==> src/rtl/uart_pkg.sv <==
// Shared UART package: default payload width and buffer depth, plus the
// launch-FSM state encoding used by the transmit-side FIFO. The receive and
// transmit blocks import this package so that they agree on the defaults.
package uart_pkg;

  // Default width of one UART payload word.
  localparam int UART_PAYLOAD_BITS = 8;

  // Default number of buffered words in the transmit FIFO (power of two, >= 2).
  localparam int UART_FIFO_DEPTH = 16;

  // Cycles the launcher waits in WAIT_BUSY for uart_tx to acknowledge a launch.
  localparam int TX_BUSY_TIMEOUT = 4;
  localparam int TX_TMO_W        = $clog2(TX_BUSY_TIMEOUT);

  // Launch FSM states.
  typedef enum logic [1:0] {
    TX_IDLE      = 2'd0,
    TX_LAUNCH    = 2'd1,
    TX_WAIT_BUSY = 2'd2,
    TX_WAIT_DONE = 2'd3
  } tx_state_e;

endpackage : uart_pkg

==> src/rtl/uart_fifo_mem.sv <==
// Simple dual-port storage for the transmit FIFO.
// One write port and one registered read port; the array and the read
// register are deliberately not reset, so the array maps onto block RAM.
//
// Ports:
//   clk      - system clock, rising edge
//   wr_en    - write strobe; wr_data is stored at wr_addr
//   wr_addr  - write address
//   wr_data  - word to store
//   rd_en    - read strobe; mem[rd_addr] is registered into rd_data
//   rd_addr  - read address
//   rd_data  - registered read data, holds until the next rd_en
module uart_fifo_mem #(
  parameter int WIDTH  = 8,
  parameter int DEPTH  = 16,
  parameter int ADDR_W = $clog2(DEPTH)
) (
  input  logic              clk,
  input  logic              wr_en,
  input  logic [ADDR_W-1:0] wr_addr,
  input  logic [WIDTH-1:0]  wr_data,
  input  logic              rd_en,
  input  logic [ADDR_W-1:0] rd_addr,
  output logic [WIDTH-1:0]  rd_data
);

  logic [WIDTH-1:0] mem_q [DEPTH];
  logic [WIDTH-1:0] rd_data_q;

  always_ff @(posedge clk) begin
    if (wr_en) begin
      mem_q[wr_addr] <= wr_data;
    end
    if (rd_en) begin
      rd_data_q <= mem_q[rd_addr];
    end
  end

  assign rd_data = rd_data_q;

endmodule : uart_fifo_mem

==> src/rtl/uart_tx_fifo.sv <==
// Transmit FIFO in front of a uart_tx core.
// Buffers words from a valid/ready producer and launches them one at a time
// into uart_tx with a one-cycle strobe, using uart_tx_busy as the handshake.
// If uart_tx never raises busy after a launch, the launcher gives up after
// TX_BUSY_TIMEOUT cycles, flags tx_timeout and moves on to the next word.
//
// Ports:
//   clk           - system clock, rising edge
//   resetn        - asynchronous active-low reset
//   wr_valid      - producer presents wr_data
//   wr_ready      - FIFO can accept a word this cycle (!fifo_full)
//   wr_data       - word to enqueue
//   uart_tx_busy  - busy flag from downstream uart_tx
//   uart_tx_en    - one-cycle launch strobe to uart_tx
//   uart_tx_data  - word being launched; holds until the next pop
//   fifo_count    - words currently stored
//   fifo_empty    - fifo_count == 0
//   fifo_full     - fifo_count == DEPTH
//   overflow      - sticky: a write was attempted while full
//   tx_timeout    - sticky: uart_tx_busy never rose after a launch
//
// DEPTH must be a power of two (>= 2) so the pointers wrap naturally.
module uart_tx_fifo
  import uart_pkg::*;
#(
  parameter int PAYLOAD_BITS = UART_PAYLOAD_BITS,
  parameter int DEPTH        = UART_FIFO_DEPTH
) (
  input  logic                     clk,
  input  logic                     resetn,
  input  logic                     wr_valid,
  output logic                     wr_ready,
  input  logic [PAYLOAD_BITS-1:0]  wr_data,
  input  logic                     uart_tx_busy,
  output logic                     uart_tx_en,
  output logic [PAYLOAD_BITS-1:0]  uart_tx_data,
  output logic [$clog2(DEPTH):0]   fifo_count,
  output logic                     fifo_empty,
  output logic                     fifo_full,
  output logic                     overflow,
  output logic                     tx_timeout
);

  localparam int PTR_W = $clog2(DEPTH);
  localparam int CNT_W = PTR_W + 1;

  // State registers and their next values
  tx_state_e            state_q, state_d;
  logic [PTR_W-1:0]     wr_ptr_q, wr_ptr_d;
  logic [PTR_W-1:0]     rd_ptr_q, rd_ptr_d;
  logic [CNT_W-1:0]     count_q, count_d;
  logic [TX_TMO_W-1:0]  wait_cnt_q, wait_cnt_d;
  logic                 overflow_q, overflow_d;
  logic                 tx_timeout_q, tx_timeout_d;
  logic                 data_loaded_q, data_loaded_d;

  logic                    push;
  logic                    pop;
  logic [PAYLOAD_BITS-1:0] mem_rd_data;

  assign fifo_count = count_q;
  assign fifo_empty = (count_q == '0);
  assign fifo_full  = (count_q == CNT_W'(DEPTH));
  // Ready comes from the registered count only: a word arriving in the cycle
  // that a pop frees the last slot is refused.
  assign wr_ready   = !fifo_full;
  assign push       = wr_valid && wr_ready;

  assign overflow   = overflow_q;
  assign tx_timeout = tx_timeout_q;
  assign uart_tx_en = (state_q == TX_LAUNCH);

  // The memory's read register doubles as the launch data register. It has
  // no reset, so the output is forced to zero until the first pop after
  // reset has loaded it.
  assign uart_tx_data = data_loaded_q ? mem_rd_data : '0;

  uart_fifo_mem #(
    .WIDTH (PAYLOAD_BITS),
    .DEPTH (DEPTH)
  ) u_mem (
    .clk     (clk),
    .wr_en   (push),
    .wr_addr (wr_ptr_q),
    .wr_data (wr_data),
    .rd_en   (pop),
    .rd_addr (rd_ptr_q),
    .rd_data (mem_rd_data)
  );

  // Launch FSM: next state, pop decision, timeout tracking.
  always_comb begin
    state_d       = state_q;
    wait_cnt_d    = wait_cnt_q;
    tx_timeout_d  = tx_timeout_q;
    data_loaded_d = data_loaded_q;
    pop           = 1'b0;

    unique case (state_q)
      TX_IDLE: begin
        if (!fifo_empty && !uart_tx_busy) begin
          pop           = 1'b1;
          data_loaded_d = 1'b1;
          state_d       = TX_LAUNCH;
        end
      end
      TX_LAUNCH: begin
        wait_cnt_d = '0;
        state_d    = TX_WAIT_BUSY;
      end
      TX_WAIT_BUSY: begin
        if (uart_tx_busy) begin
          state_d = TX_WAIT_DONE;
        end else if (wait_cnt_q == TX_TMO_W'(TX_BUSY_TIMEOUT - 1)) begin
          // Last allowed cycle without busy: abandon this launch.
          tx_timeout_d = 1'b1;
          state_d      = TX_IDLE;
        end else begin
          wait_cnt_d = wait_cnt_q + TX_TMO_W'(1);
        end
      end
      TX_WAIT_DONE: begin
        if (!uart_tx_busy) begin
          state_d = TX_IDLE;
        end
      end
      default: begin
        state_d = TX_IDLE;
      end
    endcase
  end

  // Pointers, occupancy and overflow. Pointers are PTR_W bits wide and wrap
  // from DEPTH-1 to 0 by natural overflow.
  always_comb begin
    wr_ptr_d   = push ? wr_ptr_q + PTR_W'(1) : wr_ptr_q;
    rd_ptr_d   = pop  ? rd_ptr_q + PTR_W'(1) : rd_ptr_q;
    overflow_d = overflow_q || (wr_valid && fifo_full);

    count_d = count_q;
    unique case ({push, pop})
      2'b10:   count_d = count_q + CNT_W'(1);
      2'b01:   count_d = count_q - CNT_W'(1);
      default: count_d = count_q;  // idle, or simultaneous push and pop
    endcase
  end

  always_ff @(posedge clk or negedge resetn) begin
    if (!resetn) begin
      state_q       <= TX_IDLE;
      wr_ptr_q      <= '0;
      rd_ptr_q      <= '0;
      count_q       <= '0;
      wait_cnt_q    <= '0;
      overflow_q    <= 1'b0;
      tx_timeout_q  <= 1'b0;
      data_loaded_q <= 1'b0;
    end else begin
      state_q       <= state_d;
      wr_ptr_q      <= wr_ptr_d;
      rd_ptr_q      <= rd_ptr_d;
      count_q       <= count_d;
      wait_cnt_q    <= wait_cnt_d;
      overflow_q    <= overflow_d;
      tx_timeout_q  <= tx_timeout_d;
      data_loaded_q <= data_loaded_d;
    end
  end

endmodule : uart_tx_fifo

==> config.mk <==
export PLATFORM = ihp-sg13g2
export DESIGN_NAME = uart_tx_fifo
export DESIGN_NICKNAME = d
export VERILOG_FILES = /design/src/rtl/uart_pkg.sv /design/src/rtl/uart_fifo_mem.sv /design/src/rtl/uart_tx_fifo.sv
export SDC_FILE = /design/constraint.sdc
export NUM_CORES = 1
export LEC_CHECK = 0
export BUFFER_PORTS_ARGS = -buffer_cell sg13g2_buf_2
export CAP_MARGIN = 0
export CELL_PAD_IN_SITES_DETAIL_PLACEMENT = 1
export CELL_PAD_IN_SITES_GLOBAL_PLACEMENT = 1
export CORE_MARGIN = 18
export CORE_UTILIZATION = 37
export DETAILED_ROUTE_END_ITERATION = 6
export PLACE_DENSITY_LB_ADDON = 0.1
export SETUP_SLACK_MARGIN = 0.2
export SLEW_MARGIN = 20
export SYNTH_ARGS = -nofsm -noshare
export SYNTH_HDL_FRONTEND = slang
export SYNTH_SLANG_ARGS = --single-unit
==> constraint.sdc <==
create_clock -name clk -period 2.3 [get_ports clk]
set_input_delay 0.115 -clock clk [delete_from_list [all_inputs] [get_ports clk]]
set_output_delay 0.115 -clock clk [all_outputs]
set_load 0.005 [all_outputs]
==> metrics.md, run 1 <==
| Metric | Value |
|---|---|
| Worst Skew | 5.86 ps |
| Logic pwr share | approximately a quarter |
| Max-fanout violation count | 1 |
| Worst Setup Start Kind | flop |
| Overall power | 11.9 mW |
| Commonest non-fill, non-tap cell in the layout | dfrbpq_1 |
| Metal4 routed wirelength | 162 µm |
| Detail Placement HPWL | about 17,000 µm |
| Area of the core | ~36,000 µm² |
| Layout area overhead | 19.0% |
| Fin. Hold Viols | 0 |
| Dpl cells | 649 |
| Design area | roughly 16,000 µm² |
| Root buffer cell | buf_8 |
| Largest net degree at the start of global routing | 17 |
| Area leader, netlist | dfrbpq_1 |
| Clock latency on the worst-skew pair | around 370 ps |
| DR WL/cell | 32.9 µm |
| Synth Cell Area | 13,500 µm² |
| Well-Tap Cells | 0 |
| Proportion of layout cells with a drive suffix above 1 | 12.1% |
| Status | finished, violations left |
| Power share of the clock group | 25.1% |
| Critical Path RT | 2550 ps |
| Slew Limit Headroom | 57.6% |
| Drt pass-1 iters | 4 |
| Pins Over Slew Limit | 0 |
| WL Metal2 | 12,200 µm |
| Leakage | around 1300 nW |
| Htree depth | 5 |
| Worst reg-to-reg path cell count | 4 |
| Sequential share of the synthesized area | a little under three fifths |
| CP arrival | around 2100 ps |
| Top-area cell type share of the netlist area | between 50% and 60% |
| Minimum clock period | about 1900 ps |
| Number of vias per cell | between 6 and 7 |
| Failing checks | fanout limit |
| Pwr Density | ~740 nW/µm² |
| Setup crit end kind | flop |
| Clock buffer count from CTS | 49 |
| Final setup viols | 0 |
| Metal3 Wirelength | between 10,000 and 15,000 µm |
| DRT iter0 DRCs | around 130 |
| Ys Warns | 1 |
| Final hold slack | between 100 and 150 ps |
| Vias after detailed routing | 4,302 |
| Remaining DRCs | 0 |
| Clock sink count | roughly 160 |
| Period Utilization, post-route | 81.1% |
| FF+latch count, synth | 156 |
| Crit path kind | flop to flop |
| Total track usage | 6.32% |
| Hold path cells | 3 |
| RSZ-0062 raised after global routing | false |
| Sw frac | 21.2% |
| Worst Tran Pin Value | 1060 ps |
| I/O pin cnt | 31 |
| Dpl cell area | 14,400 µm² |
| Total Neg Setup Slack | 0 ps |
| Die Ht | 227 µm |
| Worst VDD drop | a little under 6 mV |
| Crit Path Max Fanout | 8 |
| Gp weighted congestion | 0.448 |
| Routed Wire Length | 23,400 µm |
| Sequential Power Share | 50.7% |
| Max Cap Viol | 0 |
| Max Freq | 0.536 GHz |
| Non-filler cells, final | a little over 700 |
| Vias in the first global route | 5,042 |
| Avg Inst Size Synth | 27.1 µm² |
| Grt total ovfl | 0 |
| Die area | 51,500 µm² |
| N_diodes | 0 |
| Most frequent cells in the layout | dfrbpq_1, mux2_1, tiehi |
| Gate Count Post-Synth | between 400 and 500 |
| Die Wd | 227 µm |
| I/O Buffers | 30 |
| First-pass GRT wire length | 36,800 µm |
| CTS tree | built |
| # hold bufs at CTS | 9 |
| Worst Hold Class | primary input to flop |
| Int Pwr | 9.35 mW |
| Initial antenna violation count | 0 |
| Worst-path clk slew | 20 ps |
| Yosys cell types | 31 |
| Switching power | 2.51 mW |
| Fin nets | 721 |
| Starting Density | between 30% and 40% |
| Row count | 50 |
| Synth area leaders | dfrbpq_1, mux2_1, mux4_1 |
| Postcts setup bufs | 0 |
| Post-route ant nets | 0 |
| CTS Buffer Depth | 3 |
| CTS resizes | 0 |
cell usage after synthesis:
cell type    n
nor4_1       1
tiehi        1
or3_1        2
xnor2_1      7
nand3_1     10
o21ai_1      3
nand2b_1     1
a21oi_1      7
buf_8       11
a221oi_1     2
and4_1       6
nor3_1       7
dfrbpq_1   156
and3_1       1
nand4_1      3
and2_1      10
buf_1       29
mux2_1     142
buf_4       10
a21oi_2      2
mux4_1      40
nor4_2       1
nand2_1      7
or2_1        2
nor2_1       8
buf_2        9
nor2b_2      2
inv_1        5
nor2b_1      4
xor2_1       3
a21o_1       6
layer usage:
layer / GRT usage [%] / part of all wire (%)
Metal5: 0 / 0
Metal4: 0 / 0.69
Metal3: 10.7 / 47
Metal2: 15.0 / 52
final cells by class:
cell class                      count  area (µm²)
Clock buffer                       49        1500
Clock inverter                      4        21.8
Fill cell                        2217       20000
Inverter                            5        27.2
Multi-Input combinational cell    277        5100
Sequential cell                   156        7640
Tie cell                          136         987
Timing Repair Buffer               84         749
logic make-up after synthesis:
logic type	Yosys count	synth area share (%)
AO/OA/AOI/OAI	20	1.67
buffers and inverters	64	5.37
XOR/XNOR	10	1.08
AND/OR/NAND/NOR	65	4.70
other	1	0.0539
flip-flops	156	56.7
multiplexers	182	30.4
power groups by stage:
| stage | clock network, mW | logic (mW) | registers (mW) |
|---|---|---|---|
| global placement | 0 | 2.85 | 6.02 |
| finish | 2.97 | 2.88 | 6.01 |
| floorplan | 0 | 2.44 | 5.78 |
| global route | 3.14 | 3.14 | 6.14 |
| CTS | 3.01 | 2.93 | 6.03 |
| detailed placement | 0 | 2.89 | 6.06 |
worst max-delay path: stages, from the launching register on:
cell and delay, ps:
dfrbpq_1 270, nor4_2 130, a21o_1 190, nor4_1 850
mux2_1 320
final timing paths:
kind / from / endpoint / slack, ps
setup / recovery: fifo_count[0] / u_mem.mem_q[3][0] / 430
hold / removal: wr_valid / overflow / 100
setup reg to reg: fifo_count[0] / u_mem.mem_q[3][0] / 430
hold reg to reg: overflow / overflow / 280
max in group asynchronous: resetn / data_loaded_q / 1410
min in group asynchronous: resetn / fifo_count[3] / 370
flip-flops by register name, indices dropped and copies added (netlist names):
register,count
wait_cnt_q,2
state_q,2
tx_timeout,1
u_mem.rd_data,8
rd_ptr_q,4
fifo_count,5
u_mem.mem_q,128
wr_ptr_q,4
overflow,1
data_loaded_q,1
metrics by stage:
stage	setup slack, ps	util [%]
finish	434	44.5
global route	238	44.5
CTS	393	44.5
detailed placement	375	39.9
global placement	438	39.9
floorplan	1090	-
Power figures use the tool's default switching activity.
==> inputs of run 2 (changes only) <==
- clock period: 2.3 -> 1.75 ns (I/O delays scaled with it)
==> metrics.md, run 2 (synthesis results as in run 1) <==
| Metric | Value |
|---|---|
| N_diodes | 0 |
| Critical Path RT | 2000 ps |
| Slowest stage delay, CP | 400 ps |
| Leakage | ~1300 nW |
| Fill count | 2,211 |
| Routed Wire Length | 24,300 µm |
| Critical Path Most Common Cell | buf_1 |
| Final setup viols | 0 |
| Stages on worst setup path | 6 |
| Period Utilization, post-route | roughly 82% |
| Worst Tran Pin Value | 549 ps |
| Max Cap Viol | 0 |
| I/O pin cnt | 31 |
| Minimum clock period | around 1400 ps |
| Buf/Inv on CP | 2 |
| Worst Hold Class | primary input to flop |
| Clock buffer count from CTS | 49 |
| Proportion of layout cells with a drive suffix above 1 | roughly 15% |
| Critical Path Sink | u_mem.mem_q[11][0] |
| Grt total ovfl | 0 |
| Final design utilization | 45.6% |
| Non-filler cells, final | 735 |
| Crit path from | fifo_count[2] |
| Max Freq | 0.694 GHz |
| Dpl cells | 665 |
| Fin nets | roughly 750 |
| DRT iter0 DRCs | 150 |
| Commonest non-fill, non-tap cell in the layout | dfrbpq_1 |
| CTS Buffer Depth | 3 |
| Top delay family on crit path | simple AND/OR/NAND/NOR gates |
| Top reg by flops | u_mem.mem_q |
| Pins Over Slew Limit | 0 |
| Starting Density | 37.4% |
| Largest register FFs | 128 |
| Worst-path cell chain | nor4_2 -> buf_1 -> a21oi_2 -> buf_1 -> and4_1 -> mux2_1 |
| CP arrival | 1690 ps |
| Pwr Density | 958 nW/µm² |
| Slew Limit Headroom | between 70% and 80% |
| Well-Tap Cells | 0 |
| Total Neg Setup Slack | 0 ps |
| Initial antenna violation count | 0 |
| Die Wd | 227 µm |
| Die area | 51,500 µm² |
| First-pass GRT wire length | 37,600 µm |
| Die Ht | 227 µm |
| Number of vias per cell | roughly 5.9 |
| Worst Skew | 3.95 ps |
| Remaining DRCs | 0 |
| Layout area overhead | 21.8% |
| Reg2Reg Setup Slack | 310 ps |
| CTS tree | built |
| Detail Placement HPWL | 17,900 µm |
| Critical R2R Launch | fifo_count[2] |
| Reg-to-Reg End | u_mem.mem_q[11][0] |
| Worst VDD drop | 13.6 mV |
| I/O Buffers | 30 |
| Crit Path Max Fanout | 8 |
| Worst reg-to-reg path cell count | 6 |
| Htree depth | 5 |
| Root buffer cell | buf_8 |
| Failing checks | fanout limit |
| Slowest CP cell | and4_1 |
| DR WL/cell | approximately 33 µm |
| Row count | 50 |
| Clock sink count | roughly 160 |
| Worst Setup Start Kind | flop |
| Status | finished, violations left |
| Vias after detailed routing | 4,361 |
| Clock latency on the worst-skew pair | around 370 ps |
| Hold path cells | 5 |
| Largest net degree at the start of global routing | 17 |
| Gp weighted congestion | roughly 0.44 |
| Fin. Hold Viols | 0 |
| Total track usage | approximately 6.5% |
| RSZ-0062 raised after global routing | false |
| Area of the core | 36,000 µm² |
| Post-route ant nets | 0 |
| Drt pass-1 iters | 4 |
| Worst-path clk slew | 30 ps |
| Most frequent cells in the layout | dfrbpq_1, mux2_1, tiehi |
| Crit path kind | flop to flop |
| Setup crit end kind | flop |
| Max-fanout violation count | 1 |
| Vias in the first global route | between 5,000 and 6,000 |
-- run 2: changes by cell type in the layout (fill, tap and decap cells not counted) --
cell | before | now
dlygate4sd3_1 | 9 | 10
buf_8 | 33 | 41
buf_2 | 32 | 41
nor3_1 | 7 | 6
nor4_2 | 1 | 2
nor3_2 | 0 | 1
nor4_1 | 1 | 0
buf_4 | 0 | 4
buf_1 | 43 | 45
-- run 2: where the power goes --
part           total [mW]  internal (mW)  switching, mW
sequential           7.85           7.20          0.659
clock                3.90           2.71           1.18
combinational        3.97           2.50           1.47
-- run 2: worst reg2reg max path, stage delays in order (launching register included) --
cell and delay (ps):
dfrbpq_1 190, nor4_2 50, buf_1 120, a21oi_2 180, buf_1 150, and4_1 400, mux2_1 240
-- run 2: how the worst min path moves through the flow --
stage | slack [ps] | from | end
after global placement | 270 | overflow | overflow
final | 150 | wr_valid | wr_ptr_q[0]
after floorplan | 180 | resetn | data_loaded_q
after global routing | 160 | wr_valid | wr_ptr_q[0]
after CTS | 110 | wr_valid | wr_ptr_q[0]
after detailed placement | 280 | overflow | overflow
-- run 2: layer usage --
metal | wire, µm | global-route usage [%] | vias up | share of wire, %
Metal2 | 13000 | 15.8 | 2032 | 53
Metal1 | - | - | 2318 | -
Metal4 | 74 | 0 | 0 | 0.30
Metal3 | 11300 | 10.9 | 11 | 46
Metal5 | 0 | 0 | - | 0
-- run 2: cell type report --
type / count / area, µm² / area share (%)
Sequential cell: 156 / 7640 / 46.6
Timing Repair Buffer: 108 / 1110 / 6.75
Clock inverter: 4 / 21.8 / 0.133
Multi-Input combinational cell: 277 / 5120 / 31.2
Clock buffer: 49 / 1500 / 9.16
Inverter: 5 / 27.2 / 0.166
Tie cell: 136 / 987 / 6.01
-- run 2: timing repair --
| item | 4_1_cts | 5_1_grt |
|---|---|---|
| gates resized for setup | 1 | 1 |
| hold buffers | 10 | 0 |
| pin swaps | 0 | 3 |
| setup buffers | 3 | 4 |
| setup endpoints to repair | 24 | 27 |
| endpoints found under the hold margin | 27 | 0 |
-- run 2: through the flow --
step	hold slack (ps)	setup slack (ps)	power [mW]	instance area, µm²
after floorplan	185	538	10.8	14500
after global placement	273	83.5	11.8	14600
after detailed placement	277	65.6	11.9	14600
after CTS	113	191	15.9	16400
after global routing	156	203	16.5	16400
final	148	309	15.7	16400
==> inputs of run 3 (changes only) <==
- clock period: 1.75 -> 1.3 ns (I/O delays scaled with it)
==> metrics.md, run 3 (synthesis results as in run 1) <==
| Metric | Value |
|---|---|
| CTS Buffer Depth | 3 |
| Max Cap Viol | 0 |
| Vias in the first global route | 5,156 |
| Die Ht | 227 µm |
| Die area | between 50,000 and 60,000 µm² |
| Worst-path clk slew | 30 ps |
| Endpoint of the worst hold path | fifo_count[0] |
| Setup ws final | about 96 ps |
| Fin nets | around 800 |
| Dpl cells | 683 |
| Well-Tap Cells | 0 |
| I/O pin cnt | 31 |
| Worst reg-to-reg path cell count | 8 |
| First-pass GRT wire length | ~39,000 µm |
| Pwr Density | 1260 nW/µm² |
| Clock sink count | 156 |
| Crit Path Max Fanout | 6 |
| Worst VDD drop | 20.4 mV |
| DRT iter0 DRCs | about 130 |
| Critical Path RT | 1550 ps |
| Worst Setup Start Kind | flop |
| Final hold slack | 51.7 ps |
| CTS tree | built |
| Leakage | around 1300 nW |
| Top reg by flops | u_mem.mem_q |
| Period Utilization, post-route | 92.6% |
| Worst Tran Pin Value | 258 ps |
| Minimum clock period | between 1000 and 1500 ps |
| Final design utilization | 48.3% |
| Clock latency on the worst-skew pair | about 370 ps |
| Commonest non-fill, non-tap cell in the layout | dfrbpq_1 |
| Area of the core | 36,000 µm² |
| Worst Skew | a little under 6 ps |
| Drt pass-1 iters | 4 |
| Dpl cell area | 14,900 µm² |
| Detail Placement HPWL | 18,500 µm |
| Vias after detailed routing | about 4,600 |
| Fin. Hold Viols | 0 |
| Largest net degree at the start of global routing | 17 |
| Min-delay src | wr_valid |
| DR WL/cell | 33.9 µm |
| N_diodes | 0 |
| Reg2Reg Setup Slack | 100 ps |
| Grt total ovfl | 0 |
| Row count | 50 |
| Initial antenna violation count | 0 |
| RSZ-0062 raised after global routing | true |
| Failing checks | fanout limit |
| Max Freq | 0.830 GHz |
| Reg-to-Reg End | u_mem.mem_q[5][4] |
| Hold path cells | 4 |
| Starting Density | 37.4% |
| Crit path kind | flop to flop |
| Post-route ant nets | 0 |
| Overall power | 22.0 mW |
| Max-fanout violation count | 1 |
| Layout area overhead | 29.1% |
| Die Wd | 227 µm |
| Design area | between 15,000 and 20,000 µm² |
| Number of vias per cell | 5.90 |
| Pins Over Slew Limit | 0 |
| Routed Wire Length | 26,200 µm |
| Critical R2R Launch | fifo_count[0] |
| Status | finished, violations left |
| Remaining DRCs | 0 |
| Setup crit end kind | flop |
| Root buffer cell | buf_8 |
| Most frequent cells in the layout | dfrbpq_1, mux2_1, tiehi |
| Largest register FFs | 128 |
| Clock buffer count from CTS | 49 |
| Total Neg Setup Slack | 0 ps |
| Proportion of layout cells with a drive suffix above 1 | about 23% |
| Post-place setup slack | -7.02 ps |
| Slew Limit Headroom | about 90% |
| Worst Hold Class | primary input to flop |
| Non-filler cells, final | 773 |
| Htree depth | 5 |
| Gp weighted congestion | around 0.44 |
| CP arrival | 1450 ps |
| Final setup viols | 0 |
| Total track usage | 6.87% |
| I/O Buffers | 30 |
[run 3: changes by cell type in the layout (fill, tap and decap cells not counted), sizes merged]
cell	previous run	this run
buf	147	185
[run 3: worst max path at each step]
stage	slack, ps	start	end	cells past startpoint
after floorplan	120	fifo_count[2]	u_mem.mem_q[9][7]	7
after global placement	20	wr_valid	u_mem.mem_q[3][5]	6
after detailed placement	-7	wr_valid	u_mem.mem_q[3][5]	6
after CTS	90	fifo_count[2]	wr_ready	5
after global routing	20	fifo_count[0]	u_mem.mem_q[5][4]	8
final	100	fifo_count[0]	u_mem.mem_q[5][4]	8
[run 3: power breakdown]
| group | switching [mW] | internal [mW] | total (mW) |
|---|---|---|---|
| registers | 0.909 | 9.72 | 10.6 |
| clock network | 1.66 | 3.66 | 5.33 |
| logic | 2.11 | 3.91 | 6.01 |
[run 3: critical path: stages (launching register included)]
cell,delay [ps]
dfrbpq_2,180
nor4_2,200
a21oi_2,110
buf_8,110
buf_1,70
nand3_1,50
buf_2,100
buf_8,90
mux2_1,160
[run 3: repair_timing]
item	4_1_cts	5_1_grt
pin swaps	7	10
setup buffers	21	5
hold buffers	10	0
endpoints found under the setup margin	148	152
endpoints found under the hold margin	33	0
resized for setup	58	32
[run 3: layout make-up]
type / count / area [µm²]
repair buffers: 145 / 2040
clock buffers: 50 / 1510
inverters: 5 / 29.0
tie cells: 136 / 987
multi-input cells: 277 / 5150
fillers: 2153 / 18600
flip-flops and latches: 156 / 7660
clock inverters: 4 / 21.8
[run 3: layer usage]
metal	vias to the layer above	routed length, µm	GRT usage, %
Metal5	-	26	0
Metal4	4	241	0.0341
Metal3	42	11800	11.3
Metal2	2114	14200	16.7
Metal1	2399	-	-
